## config.mk

```make
export PLATFORM = ihp-sg13g2
export DESIGN_NAME = alu_md_unit
export DESIGN_NICKNAME = d
export VERILOG_FILES = /design/src/rtl/alu_md_pkg.sv /design/src/rtl/alu_md_seq.sv /design/src/rtl/alu_md_unit.sv
export SDC_FILE = /design/constraint.sdc
export NUM_CORES = 1
export LEC_CHECK = 0
export CAP_MARGIN = 20
export CELL_PAD_IN_SITES_DETAIL_PLACEMENT = 1
export CELL_PAD_IN_SITES_GLOBAL_PLACEMENT = 2
export CORE_MARGIN = 30
export CORE_UTILIZATION = 44
export DETAILED_ROUTE_END_ITERATION = 16
export DONT_BUFFER_PORTS = 1
export PLACE_DENSITY_LB_ADDON = 0.1
export SYNTH_ARGS = -nofsm -noshare
export SYNTH_HDL_FRONTEND = slang
export SYNTH_SLANG_ARGS = --single-unit
```

## constraint.sdc

```tcl
create_clock -name clk -period 10.05 [get_ports clk]
set_clock_uncertainty 0.15 [all_clocks]
set_input_delay 0.5025 -clock clk [delete_from_list [all_inputs] [get_ports clk]]
set_output_delay 0.5025 -clock clk [all_outputs]
set_load 0.02 [all_outputs]
```

## src/rtl/alu_md_pkg.sv

```systemverilog
// Shared definitions for the execute-stage ALU with iterative multiply/divide:
// ealuc encodings, sequencer state encoding and opcode classification helpers.
package alu_md_pkg;

    localparam logic [3:0] ALU_AND   = 4'b0000;
    localparam logic [3:0] ALU_OR    = 4'b0001;
    localparam logic [3:0] ALU_ADD   = 4'b0010;
    localparam logic [3:0] ALU_XOR   = 4'b0011;
    localparam logic [3:0] ALU_SLL   = 4'b0100;
    localparam logic [3:0] ALU_SRL   = 4'b0101;
    localparam logic [3:0] ALU_SUB   = 4'b0110;
    localparam logic [3:0] ALU_SLT   = 4'b0111;
    localparam logic [3:0] ALU_SLTU  = 4'b1000;
    localparam logic [3:0] ALU_DIV   = 4'b1001;
    localparam logic [3:0] ALU_MFHI  = 4'b1010;
    localparam logic [3:0] ALU_MFLO  = 4'b1011;
    localparam logic [3:0] ALU_MULT  = 4'b1100;
    localparam logic [3:0] ALU_SRA   = 4'b1101;
    localparam logic [3:0] ALU_MULTU = 4'b1110;
    localparam logic [3:0] ALU_DIVU  = 4'b1111;

    typedef enum logic [1:0] {
        ST_IDLE = 2'd0,
        ST_MUL  = 2'd1,
        ST_DIV  = 2'd2,
        ST_FIN  = 2'd3
    } md_state_e;

    function automatic logic is_md_op(input logic [3:0] op);
        return (op == ALU_MULT) || (op == ALU_MULTU) || (op == ALU_DIV) || (op == ALU_DIVU);
    endfunction

    function automatic logic is_div_op(input logic [3:0] op);
        return (op == ALU_DIV) || (op == ALU_DIVU);
    endfunction

    function automatic logic is_signed_md(input logic [3:0] op);
        return (op == ALU_MULT) || (op == ALU_DIV);
    endfunction

    // Opcodes that must wait for the engine: anything touching hi/lo.
    function automatic logic needs_md(input logic [3:0] op);
        return is_md_op(op) || (op == ALU_MFHI) || (op == ALU_MFLO);
    endfunction

endpackage

```

## src/rtl/alu_md_seq.sv

```systemverilog
// Iterative multiply/divide engine: shift-add multiply, restoring divide,
// sign fix-up and the architectural hi/lo registers.
module alu_md_seq
    import alu_md_pkg::*;
#(
    parameter int WIDTH = 32
) (
    input  logic             clk,
    input  logic             rst,
    input  logic             estart,
    input  logic [3:0]       ealuc,
    input  logic [WIDTH-1:0] eqa,
    input  logic [WIDTH-1:0] b,
    output logic [WIDTH-1:0] hi,
    output logic [WIDTH-1:0] lo,
    output logic             ebusy,
    output logic             edone
);

    localparam int SHW = $clog2(WIDTH);
    localparam logic [SHW-1:0] CNT_LAST = SHW'(WIDTH - 1);

    md_state_e        state_q, state_d;
    logic [SHW-1:0]   cnt_q, cnt_d;
    logic [WIDTH-1:0] acc_q, acc_d;
    logic [WIDTH-1:0] low_q, low_d;
    logic [WIDTH-1:0] opb_q, opb_d;
    logic [WIDTH-1:0] hi_q, hi_d;
    logic [WIDTH-1:0] lo_q, lo_d;
    logic             neg_q, neg_d;
    logic             rneg_q, rneg_d;
    logic             div_q, div_d;

    logic             start;
    logic             sign_a, sign_b;
    logic [WIDTH:0]   mul_sum, div_shift, div_diff;
    logic [2*WIDTH-1:0] prod;

    assign start = estart && is_md_op(ealuc);

    // NOTE: sequential state uses non-blocking assignments so every flop samples pre-edge values.
    always_ff @(posedge clk or posedge rst) begin
        if (rst) begin
            state_q <= ST_IDLE;
        end else begin
            state_q <= state_d;
        end
    end

    // NOTE: every always_comb output gets a default first, so no path can infer a latch.
    always_comb begin
        state_d = state_q;
        case (state_q)
            ST_IDLE: if (start) state_d = is_div_op(ealuc) ? ST_DIV : ST_MUL;
            ST_MUL,
            ST_DIV:  if (cnt_q == CNT_LAST) state_d = ST_FIN;
            ST_FIN:  state_d = ST_IDLE;
            default: state_d = ST_IDLE;
        endcase
    end

    always_comb begin
        ebusy = (state_q != ST_IDLE);
        edone = (state_q == ST_FIN);
    end

    always_comb begin
        cnt_d  = cnt_q;
        acc_d  = acc_q;
        low_d  = low_q;
        opb_d  = opb_q;
        hi_d   = hi_q;
        lo_d   = lo_q;
        neg_d  = neg_q;
        rneg_d = rneg_q;
        div_d  = div_q;

        sign_a    = is_signed_md(ealuc) && eqa[WIDTH-1];
        sign_b    = is_signed_md(ealuc) && b[WIDTH-1];
        mul_sum   = {1'b0, acc_q} + (low_q[0] ? {1'b0, opb_q} : '0);
        div_shift = {acc_q, low_q[WIDTH-1]};
        div_diff  = div_shift - {1'b0, opb_q};
        prod      = {acc_q, low_q};

        case (state_q)
            ST_IDLE: begin
                if (start) begin
                    cnt_d  = '0;
                    acc_d  = '0;
                    low_d  = sign_a ? -eqa : eqa;
                    opb_d  = sign_b ? -b : b;
                    // A zero divisor yields an all-ones quotient that must stay unsigned.
                    neg_d  = (sign_a ^ sign_b) && (|b);
                    rneg_d = sign_a;
                    div_d  = is_div_op(ealuc);
                end
            end
            ST_MUL: begin
                acc_d = mul_sum[WIDTH:1];
                low_d = {mul_sum[0], low_q[WIDTH-1:1]};
                cnt_d = cnt_q + SHW'(1);
            end
            ST_DIV: begin
                if (!div_diff[WIDTH]) begin
                    acc_d = div_diff[WIDTH-1:0];
                    low_d = {low_q[WIDTH-2:0], 1'b1};
                end else begin
                    acc_d = div_shift[WIDTH-1:0];
                    low_d = {low_q[WIDTH-2:0], 1'b0};
                end
                cnt_d = cnt_q + SHW'(1);
            end
            ST_FIN: begin
                if (div_q) begin
                    lo_d = neg_q ? -low_q : low_q;
                    hi_d = rneg_q ? -acc_q : acc_q;
                end else begin
                    {hi_d, lo_d} = neg_q ? -prod : prod;
                end
            end
            default: ;
        endcase
    end

    always_ff @(posedge clk or posedge rst) begin
        if (rst) begin
            cnt_q  <= '0;
            acc_q  <= '0;
            low_q  <= '0;
            opb_q  <= '0;
            hi_q   <= '0;
            lo_q   <= '0;
            neg_q  <= 1'b0;
            rneg_q <= 1'b0;
            div_q  <= 1'b0;
        end else begin
            cnt_q  <= cnt_d;
            acc_q  <= acc_d;
            low_q  <= low_d;
            opb_q  <= opb_d;
            hi_q   <= hi_d;
            lo_q   <= lo_d;
            neg_q  <= neg_d;
            rneg_q <= rneg_d;
            div_q  <= div_d;
        end
    end

    assign hi = hi_q;
    assign lo = lo_q;

endmodule

```

## src/rtl/alu_md_unit.sv

```systemverilog
// Execute-stage ALU: combinational result mux plus the iterative mul/div engine.
// Define ALU_OVF_EN to build the signed ADD/SUB overflow flag on eovf.
module alu_md_unit
    import alu_md_pkg::*;
#(
    parameter int WIDTH = 32
) (
    input  logic             clk,
    input  logic             rst,
    input  logic [WIDTH-1:0] eqa,
    input  logic [WIDTH-1:0] b,
    input  logic [3:0]       ealuc,
    input  logic             estart,
    output logic [WIDTH-1:0] r,
    output logic             ez,
    output logic             ebusy,
    output logic             edone,
    output logic             estall,
    output logic             eovf
);

    localparam int SHW = $clog2(WIDTH);

    logic [WIDTH-1:0] hi, lo;
    logic [WIDTH-1:0] sum, diff;
    logic [SHW-1:0]   sa;

    assign sum  = eqa + b;
    assign diff = eqa - b;
    assign sa   = eqa[SHW-1:0];

    alu_md_seq #(
        .WIDTH(WIDTH)
    ) u_seq (
        .clk   (clk),
        .rst   (rst),
        .estart(estart),
        .ealuc (ealuc),
        .eqa   (eqa),
        .b     (b),
        .hi    (hi),
        .lo    (lo),
        .ebusy (ebusy),
        .edone (edone)
    );

    always_comb begin
        r = '0;
        case (ealuc)
            ALU_AND:  r = eqa & b;
            ALU_OR:   r = eqa | b;
            ALU_ADD:  r = sum;
            ALU_XOR:  r = eqa ^ b;
            ALU_SUB:  r = diff;
            ALU_SLT:  r = {{(WIDTH-1){1'b0}}, ($signed(eqa) < $signed(b))};
            ALU_SLTU: r = {{(WIDTH-1){1'b0}}, (eqa < b)};
            ALU_SLL:  r = b << sa;
            ALU_SRL:  r = b >> sa;
            ALU_SRA:  r = $unsigned($signed(b) >>> sa);
            ALU_MFHI: r = hi;
            ALU_MFLO: r = lo;
            default:  r = '0;
        endcase
    end

    assign ez     = (r == '0);
    // Only hi/lo consumers wait; independent ALU ops flow past a busy engine.
    assign estall = ebusy && needs_md(ealuc);

`ifdef ALU_OVF_EN
    always_comb begin
        eovf = 1'b0;
        case (ealuc)
            ALU_ADD: eovf = (eqa[WIDTH-1] == b[WIDTH-1]) && (sum[WIDTH-1] != eqa[WIDTH-1]);
            ALU_SUB: eovf = (eqa[WIDTH-1] != b[WIDTH-1]) && (diff[WIDTH-1] != eqa[WIDTH-1]);
            default: eovf = 1'b0;
        endcase
    end
`else
    assign eovf = 1'b0;
`endif

endmodule

```

==> qor.yml, run 1 <==
status: "complete, but fails checks"
violations: "fanout limit"
coreArea_mm2: 0.0916
antenna_found_initial: 0
final_cell_area_mm2: 0.0410
setup_viol: 0
grt_pass1_wl_um: 187000
min_from: "u_seq.lo[19]"
metal2_usage: 0.305
numCtsBuffers: 49
crit_chain: "nand2b_1 > a21oi_1 > or3_1 > a221oi_1 > a221oi_1 > a221oi_1 > nor4_1 > nor4_1 > a221oi_1 > a21oi_1 > and4_1 > nor4_1 > o21ai_1 > nand2_1 > mux2_1 > nand4_1 > nor4_1"
drc_errors: 0
nets: 3255
initial_utilization: 0.441
antenna_left: 0
cts_root_buf: "buf_16"
r2r_slack_ns: 5.45
r2r-end: "u_seq.acc_q[17]"
routed-via-count: 24000
tap_cells: 0
yosysSeqAreaShare: 0.206
wirelength_um: 128000
cts_tree: "done"
slew_headroom: 0.690
gp_congestion: 0.580
cts_buffer_depth: 3
routedWlPerCell_um: 40.2
worst_r2r_path_depth: 19
grt_max_degree: 89
die_h_um: 363
die_area_mm2: 0.132
ys_seq_elements: 170
drv_slew: 0
critPathKind: "primary input to output port"
fin_hold_ws_ns: 0.134
holdBufCountCts: 0
min-delay-path-class: "flip-flop to flip-flop"
num_rows: 80
max_freq_mhz: 183
grt_usage: 0.123
synth_top_area_frac: 0.206
path_buf_inv: 0
busiest_layer: "Metal2"
worst_slew_pin_slew_ns: 0.778
crit_path_start: "eqa[0]"
crit_family: "compound AO/OA/AOI/OAI gates"
synth_area_mm2: 0.0404
h-tree-depth: 5
antenna_cells: 0
power_per_cell_area_mw_per_mm2: 126
viasPerCell: 7.52
synthCells: 3339
ir_drop_v: 0.00846
leakagePower_nw: 3060
ys_types: 36
startpoint_type: "primary input"
syn-num-nets: 3410
drt_pass1_iterations: 6
ctsResizeCount: 0
arrival_ns: 4.82
final_common_cell: "nand2_1"
drive_gt1_frac: 0.0185
rsz0062_at_grt: "false"
slowest_stage: "a221oi_1"
io_buffer_count: 0
cts.sinks: 170
synth_area_leader_cell: "dfrbpq_1"
crit_path_max_incr_delay_ns: 0.57
clock_latency_ns: 0.29
min_period_ns: 5.47
grt_pass1_vias: 23700
maxCapViolations: 0
reg2reg_from: "u_seq.low_q[31]"
first_iter_violations: 1749
dpl.hpwl_um: 105000
cp-end-kind: "output port"
groute.layer.metal3.usage: 0.192
placed_cell_area_mm2: 0.0387
fp.dieW_um: 363
min_to: "u_seq.lo[19]"
drv_fanout: 1
area_delta_synth_final_pct: 1.41
ys.flop_type: "dfrbpq_1"
path_clk_slew_ns: 0.02
post_synth.cell_area_avg_um2: 12.1
ios: 108
synth_area_leaders: "dfrbpq_1 21%, o21ai_1 9.3%, xnor2_1 8.2%"
overflow: 0
yosys_warnings: 1
hold_depth: 2
metal4_usage: 0.00758
final_cell_mix: "424 x nand2_1, 414 x o21ai_1, 271 x nor2_1"
finalCritPeriodShare: 0.544
finalHoldViolCount: 0
worstPathMaxFanout: 88
worstPathRequired_ns: 9.40
postCtsSetupBuffers: 0
tns_ns: 0
worst min-delay path: stages, from the launching register on:
cell and delay, ns:
dfrbpq_1 0.17, nand2_1 0.04, o21ai_1 0.04
logic make-up after synthesis:
kind of cell              synth area share
buffers and inverters                0.102
muxes                                0.107
DFF                                  0.206
other                             0.000180
xor gates and xnor gates             0.102
AOI/OAI and AO/OA                    0.216
and+or+nand+nor                      0.267
power breakdown:
group / switching [mW] / internal, mW / total, mW
Clock: 0.281 / 0.709 / 0.992
Sequential: 0.253 / 1.38 / 1.64
Combinational: 1.51 / 1.01 / 2.52
Total: 2.05 / 3.10 / 5.15
area by class of cell:
class / instances / area [µm²]
fill: 6758 / 50600
multi-input combinational: 2595 / 28000
sequential: 170 / 8330
clock buffer: 49 / 2220
timing repair buffer: 233 / 1690
inverter: 134 / 731
clock inverter: 10 / 54.4
tie: 1 / 7.26
synthesized netlist by cell type, types with 35 or more instances:
master    count
a221oi_1     78
nor2_1      271
buf_2        39
nand2b_1     84
nor4_1       35
nor2b_1      60
xor2_1       55
mux2_1       95
a21o_1       38
a21oi_1     253
nand3_1      88
o21ai_1     414
nand4_1      43
xnor2_1     229
inv_1       133
mux4_1       68
buf_1       383
a22oi_1      96
nor3_1       77
nand2_1     424
dfrbpq_1    170
and2_1       71
through the flow:
stage,utilization,setup WS (ns),total power [mW],cells
after floorplan,-,5.76,3.54,3339
after global placement,0.423,4.68,4.06,3133
after detailed placement,0.423,4.59,4.14,3133
after CTS,0.448,4.59,5.15,3192
after global routing,0.448,4.16,5.49,3192
final,0.448,4.58,5.15,3192
worst max-delay path by stage:
stage,endpoint,slack [ns],cells after the start
floorplan,ez,5.76,18
global placement,ez,4.68,17
detailed placement,ez,4.59,17
CTS,ez,4.59,17
global route,ez,4.16,17
finish,ez,4.58,17
flip-flops by register name (all words and copies together), names as in the netlist:
| name | flops |
|---|---|
| u_seq.cnt_q | 5 |
| u_seq.opb_q | 32 |
| u_seq.state_q | 2 |
| u_seq.acc_q | 32 |
| u_seq.neg_q | 1 |
| u_seq.lo | 32 |
| u_seq.low_q | 32 |
| u_seq.div_q | 1 |
| u_seq.rneg_q | 1 |
| u_seq.hi | 32 |
per-layer routing:
metal | routed length, µm | up-vias | share of wire
Metal4 | 8270 | 14 | 0.064
Metal2 | 63600 | 11700 | 0.50
Metal5 | 263 | - | 0.0021
Metal3 | 56100 | 976 | 0.44
Metal1 | - | 11300 | -
(Power assumes the default switching activity.)
==> inputs of run 2 (changes only) <==
- CORE_UTILIZATION: 44 -> 41
- clock period: 10.05 -> 5.4 ns (I/O delays scaled with it)
==> qor.yml, run 2 (synthesis gave the netlist of run 1 again) <==
antenna_cells: 0  # unchanged
grt_max_degree: 89  # unchanged
final_cell_area_mm2: 0.0411  # +0.14%
grt_pass1_wl_um: 193000  # +3.1%
violations: "fanout limit"
nets: 3260  # +0.15%
crit_path_max_incr_delay_ns: 0.55  # -0.02 ns
finalCritPeriodShare: 0.909
ir_drop_v: 0.00446  # -47%
gp_congestion: 0.555  # -4.2%
overflow: 0  # unchanged
cts_buffer_depth: 3  # unchanged
coreArea_mm2: 0.0983  # +7.4%
total_power_mw: 9.60  # +86%
cp-end-kind: "output port"
cts.sinks: 170  # unchanged
die_area_mm2: 0.140  # +6.1%
tap_cells: 0  # unchanged
antenna_found_initial: 0  # unchanged
initial_utilization: 0.411  # -0.0303
startpoint_type: "primary input"
numCtsBuffers: 49  # unchanged
fin_hold_ws_ns: 0.0236  # -0.110 ns
clock_latency_ns: 0.30  # about the same
worstPathRequired_ns: 4.98  # -4.42 ns
placed_cell_area_mm2: 0.0387  # about the same
antenna_left: 0  # unchanged
slowest_stage: "a221oi_1"
cts_root_buf: "buf_16"
drv_slew: 0  # unchanged
drc_errors: 0  # unchanged
min_from: "b[7]"
routed-via-count: 23900  # -0.42%
routedWlPerCell_um: 41.4  # +3.0%
final_common_cell: "nand2_1"
leakagePower_nw: 3480  # +14%
area_delta_synth_final_pct: 1.55
min_period_ns: 4.91
crit_chain: "inv_1 > a21oi_1 > or3_1 > a221oi_1 > a221oi_1 > a221oi_1 > nor4_1 > nor4_1 > a221oi_1 > a21oi_1 > and4_1 > nor4_1 > o21ai_1 > a21oi_1 > nor3_1 > nand3_1 > nor4_1 > buf_1"
worst_slew_pin_slew_ns: 0.851  # +0.0721 ns
path_clk_slew_ns: 0.02  # about the same
grt_pass1_vias: 24000  # +1.5%
wirelength_um: 132000  # +3.1%
hold_depth: 2  # unchanged
worst_r2r_path_depth: 17  # -2
final_core_util: 0.417  # -0.0301
io_buffer_count: 0  # unchanged
first_iter_violations: 1611  # -7.9%
reg2reg_from: "u_seq.low_q[0]"
fp.dieW_um: 374  # +3.0%
worstPathMaxFanout: 9  # -90%
crit_family: "compound AO/OA/AOI/OAI gates"
grt_usage: 0.121  # -0.00226
cts_tree: "done"
postCtsSetupBuffers: 0  # unchanged
status: "complete, but fails checks"
dpl.hpwl_um: 108000  # +2.5%
arrival_ns: 4.49  # -0.33 ns
rsz0062_at_grt: "false"
critPathKind: "primary input to output port"
r2r-end: "u_seq.hi[31]"
h-tree-depth: 5  # unchanged
setup_viol: 0  # unchanged
viasPerCell: 7.48  # -0.58%
r2r_slack_ns: 1.14  # -4.31 ns
die_h_um: 374  # +3.0%
maxCapViolations: 0  # unchanged
cp_num_cells: 18  # +1
drive_gt1_frac: 0.0188  # +0.000284
final_cell_mix: "424 x nand2_1, 414 x o21ai_1, 271 x nor2_1"
min_to: "u_seq.opb_q[7]"
ios: 108  # unchanged
path_buf_inv: 2  # +2
power_per_cell_area_mw_per_mm2: 234  # +86%
tns_ns: 0  # unchanged
max_freq_mhz: 204
drt_pass1_iterations: 5  # -1
min-delay-path-class: "primary input to flip-flop"
drv_fanout: 1  # unchanged
ctsResizeCount: 0  # unchanged
finalHoldViolCount: 0  # unchanged
slew_headroom: 0.661  # -0.0288
num_rows: 83  # +3.8%
==> run 2: power by group <==
part           internal (mW)  switching, mW
clock network           1.32          0.531
logic                   1.88           2.84
registers               2.57          0.453
total                   5.78           3.82
==> run 2: timing repair <==
action	CTS	global route
hold endpoints to repair	2	0
endpoints found under the setup margin	0	0
hold buffers	2	0
==> run 2: per-stage QoR <==
step / worst slack [ns] / std cells
6_report: 0.493 / 3197
5_1_grt: 0.103 / 3197
4_1_cts: 0.518 / 3197
3_5_place_dp: 0.528 / 3136
3_3_place_gp: 0.634 / 3136
2_1_floorplan: 1.58 / 3339
==> run 2: worst max path at each step <==
stage / from / endpoint / slack, ns
after floorplan: eqa[0] / ez / 1.58
after global placement: eqa[0] / ez / 0.63
after detailed placement: eqa[0] / ez / 0.53
after CTS: eqa[0] / ez / 0.52
after global routing: eqa[0] / ez / 0.10
final: b[1] / ez / 0.49
==> run 2: layer usage <==
layer | up-vias | GRT usage | wire length (µm)
Metal1 | 11300 | - | -
Metal2 | 11700 | 0.303 | 67400
Metal3 | 906 | 0.186 | 57200
Metal4 | 5 | 0.00751 | 7690
Metal5 | - | 0 | 62
==> run 2: cell type report <==
| class | instances | area, µm² |
|---|---|---|
| Inverter | 134 | 731 |
| Clock buffer | 49 | 2220 |
| Fill cell | 7234 | 57300 |
| Timing Repair Buffer | 238 | 1750 |
| Tie cell | 1 | 7.26 |
| Sequential cell | 170 | 8330 |
| Clock inverter | 10 | 54.4 |
| Multi-Input combinational cell | 2595 | 28000 |
==> inputs of run 3 (changes only) <==
- CORE_ASPECT_RATIO: default -> 1.2
==> qor.yml, run 3 (synthesis gave the netlist of run 1 again) <==
status: "complete, but fails checks"
violations: "fanout limit"
maxCapViolations: 0  # unchanged
ir_drop_v: 0.00283  # -37%
drive_gt1_frac: 0.0185  # -0.000295
final_cell_mix: "424 x nand2_1, 414 x o21ai_1, 271 x nor2_1"
reg2reg_from: "u_seq.low_q[31]"
startpoint_type: "primary input"
arrival_ns: 4.39  # -0.10 ns
routedWlPerCell_um: 41.1  # -0.73%
slew_headroom: 0.680  # +0.0195
h-tree-depth: 5  # unchanged
ctsResizeCount: 0  # unchanged
critPathKind: "primary input to output port"
leakagePower_nw: 3400  # -2.3%
cts_root_buf: "buf_16"
wirelength_um: 131000  # -0.83%
clock_latency_ns: 0.30  # about the same
min_period_ns: 4.81  # -0.0969 ns
power_per_cell_area_mw_per_mm2: 234  # about the same
path_clk_slew_ns: 0.02  # about the same
worstPathMaxFanout: 9  # unchanged
drc_errors: 0  # unchanged
initial_utilization: 0.415  # +0.00428
final_core_util: 0.422  # +0.00420
worst_r2r_path_depth: 19  # +2
tap_cells: 0  # unchanged
drt_pass1_iterations: 5  # unchanged
crit_path_start: "b[1]"
coreArea_mm2: 0.0973  # -1.0%
cts_tree: "done"
antenna_left: 0  # unchanged
gp_congestion: 0.566  # +2.0%
rsz0062_at_grt: "false"
grt_pass1_vias: 23600  # -1.7%
worstPathRequired_ns: 4.98  # about the same
die_area_mm2: 0.140  # +0.11%
cp-end-kind: "output port"
first_iter_violations: 1885  # +17%
final_common_cell: "nand2_1"
dpl.cell_count: 3132  # -0.13%
min-delay-path-class: "primary input to flip-flop"
tns_ns: 0  # unchanged
finalHoldViolCount: 0  # unchanged
drv_slew: 0  # unchanged
area_delta_synth_final_pct: 1.51  # about the same
nets: 3257  # -0.092%
num_rows: 90  # +8.4%
slowest_stage: "a221oi_1"
antenna_found_initial: 0  # unchanged
ios: 108  # unchanged
fin_hold_ws_ns: 0.0357  # +0.0122 ns
cts.sinks: 170  # unchanged
cp-endpoint: "ez"
r2r-end: "u_seq.acc_q[2]"
viasPerCell: 7.53  # +0.64%
max_freq_mhz: 208  # +2.0%
overflow: 0  # unchanged
antenna_cells: 0  # unchanged
finalCritPeriodShare: 0.891  # -0.0179
routed-via-count: 24000  # +0.54%
worst_slew_pin_slew_ns: 0.802  # -0.0489 ns
setup_viol: 0  # unchanged
r2r_slack_ns: 0.95  # -0.19 ns
dpl.hpwl_um: 107000  # -0.90%
cts_buffer_depth: 3  # unchanged
die_h_um: 404  # +8.0%
numCtsBuffers: 49  # unchanged
grt_pass1_wl_um: 190000  # -1.3%
crit_path_max_incr_delay_ns: 0.59  # +0.04 ns
instances_no_fill: 3194  # -0.094%
grt_max_degree: 89  # unchanged
grt_usage: 0.118  # -0.00262
io_buffer_count: 0  # unchanged
fp.dieW_um: 347  # -7.3%
crit_chain: "inv_1 > a21oi_1 > or3_1 > a221oi_1 > a221oi_1 > a221oi_1 > nor4_1 > nor4_1 > a221oi_1 > a21oi_1 > and4_1 > nor4_1 > o21ai_1 > a21oi_1 > nor3_1 > nand3_1 > nor4_1 > buf_1"
drv_fanout: 1  # unchanged
-- run 3: cell types whose count changed in the layout (fill, tap and decap cells not counted) --
cell           delta
buf_1             -3
buf_2             -1
dlygate4sd3_1     +1
-- run 3: where the power goes --
group | internal [mW] | switching [mW] | total [mW]
clock | 1.32 | 0.535 | 1.86
sequential | 2.57 | 0.468 | 3.04
combinational | 1.88 | 2.81 | 4.69
total | 5.77 | 3.81 | 9.59
-- run 3: worst max-delay path: cells and delay by family --
kind | cells | cell delay [ns]
compound gates | 8 | 2.33
buf+inv | 2 | 0.31
simple gates | 8 | 1.47
-- run 3: per-layer routing --
metal	up-vias	routed length [µm]	part of all wire	GRT usage
Metal1	11300	-	-	-
Metal2	11800	66700	0.51	0.302
Metal4	4	9210	0.070	0.0100
Metal3	905	55200	0.42	0.175
Metal5	-	122	0.00093	0.000386
-- run 3: what timing repair did --
| action | in CTS | in global routing |
|---|---|---|
| setup buffers | 0 | 0 |
| hold buffers | 3 | 0 |
| hold endpoints to repair | 3 | 0 |
-- run 3: worst min-delay path by stage --
stage          slack [ns]  depth (start not counted)              end          from
2_1_floorplan        0.11                          2     u_seq.lo[14]  u_seq.lo[14]
3_3_place_gp         0.12                          2     u_seq.lo[14]  u_seq.lo[14]
3_5_place_dp         0.13                          2     u_seq.lo[11]  u_seq.lo[11]
4_1_cts             0.001                          2   u_seq.opb_q[7]          b[7]
5_1_grt              0.01                          2  u_seq.opb_q[30]         b[30]
6_report             0.04                          2   u_seq.opb_q[7]          b[7]
-- run 3: area by class of cell --
class | instances | area [µm²]
sequential | 170 | 8330
multi-input combinational | 2595 | 28000
clock inverter | 10 | 54.4
fill | 7212 | 56300
inverter | 134 | 731
clock buffer | 49 | 2220
timing repair buffer | 235 | 1730
tie | 1 | 7.26
-- run 3: stage by stage --
stage                     area (µm²)  worst slack, ns  power [mW]
after global placement         38700            0.722        7.57
after detailed placement       38700            0.648        7.70
after CTS                      41000            0.610        9.60
after floorplan                40400             1.58        6.60
after global routing           41000            0.146        10.2
final                          41000            0.590        9.59
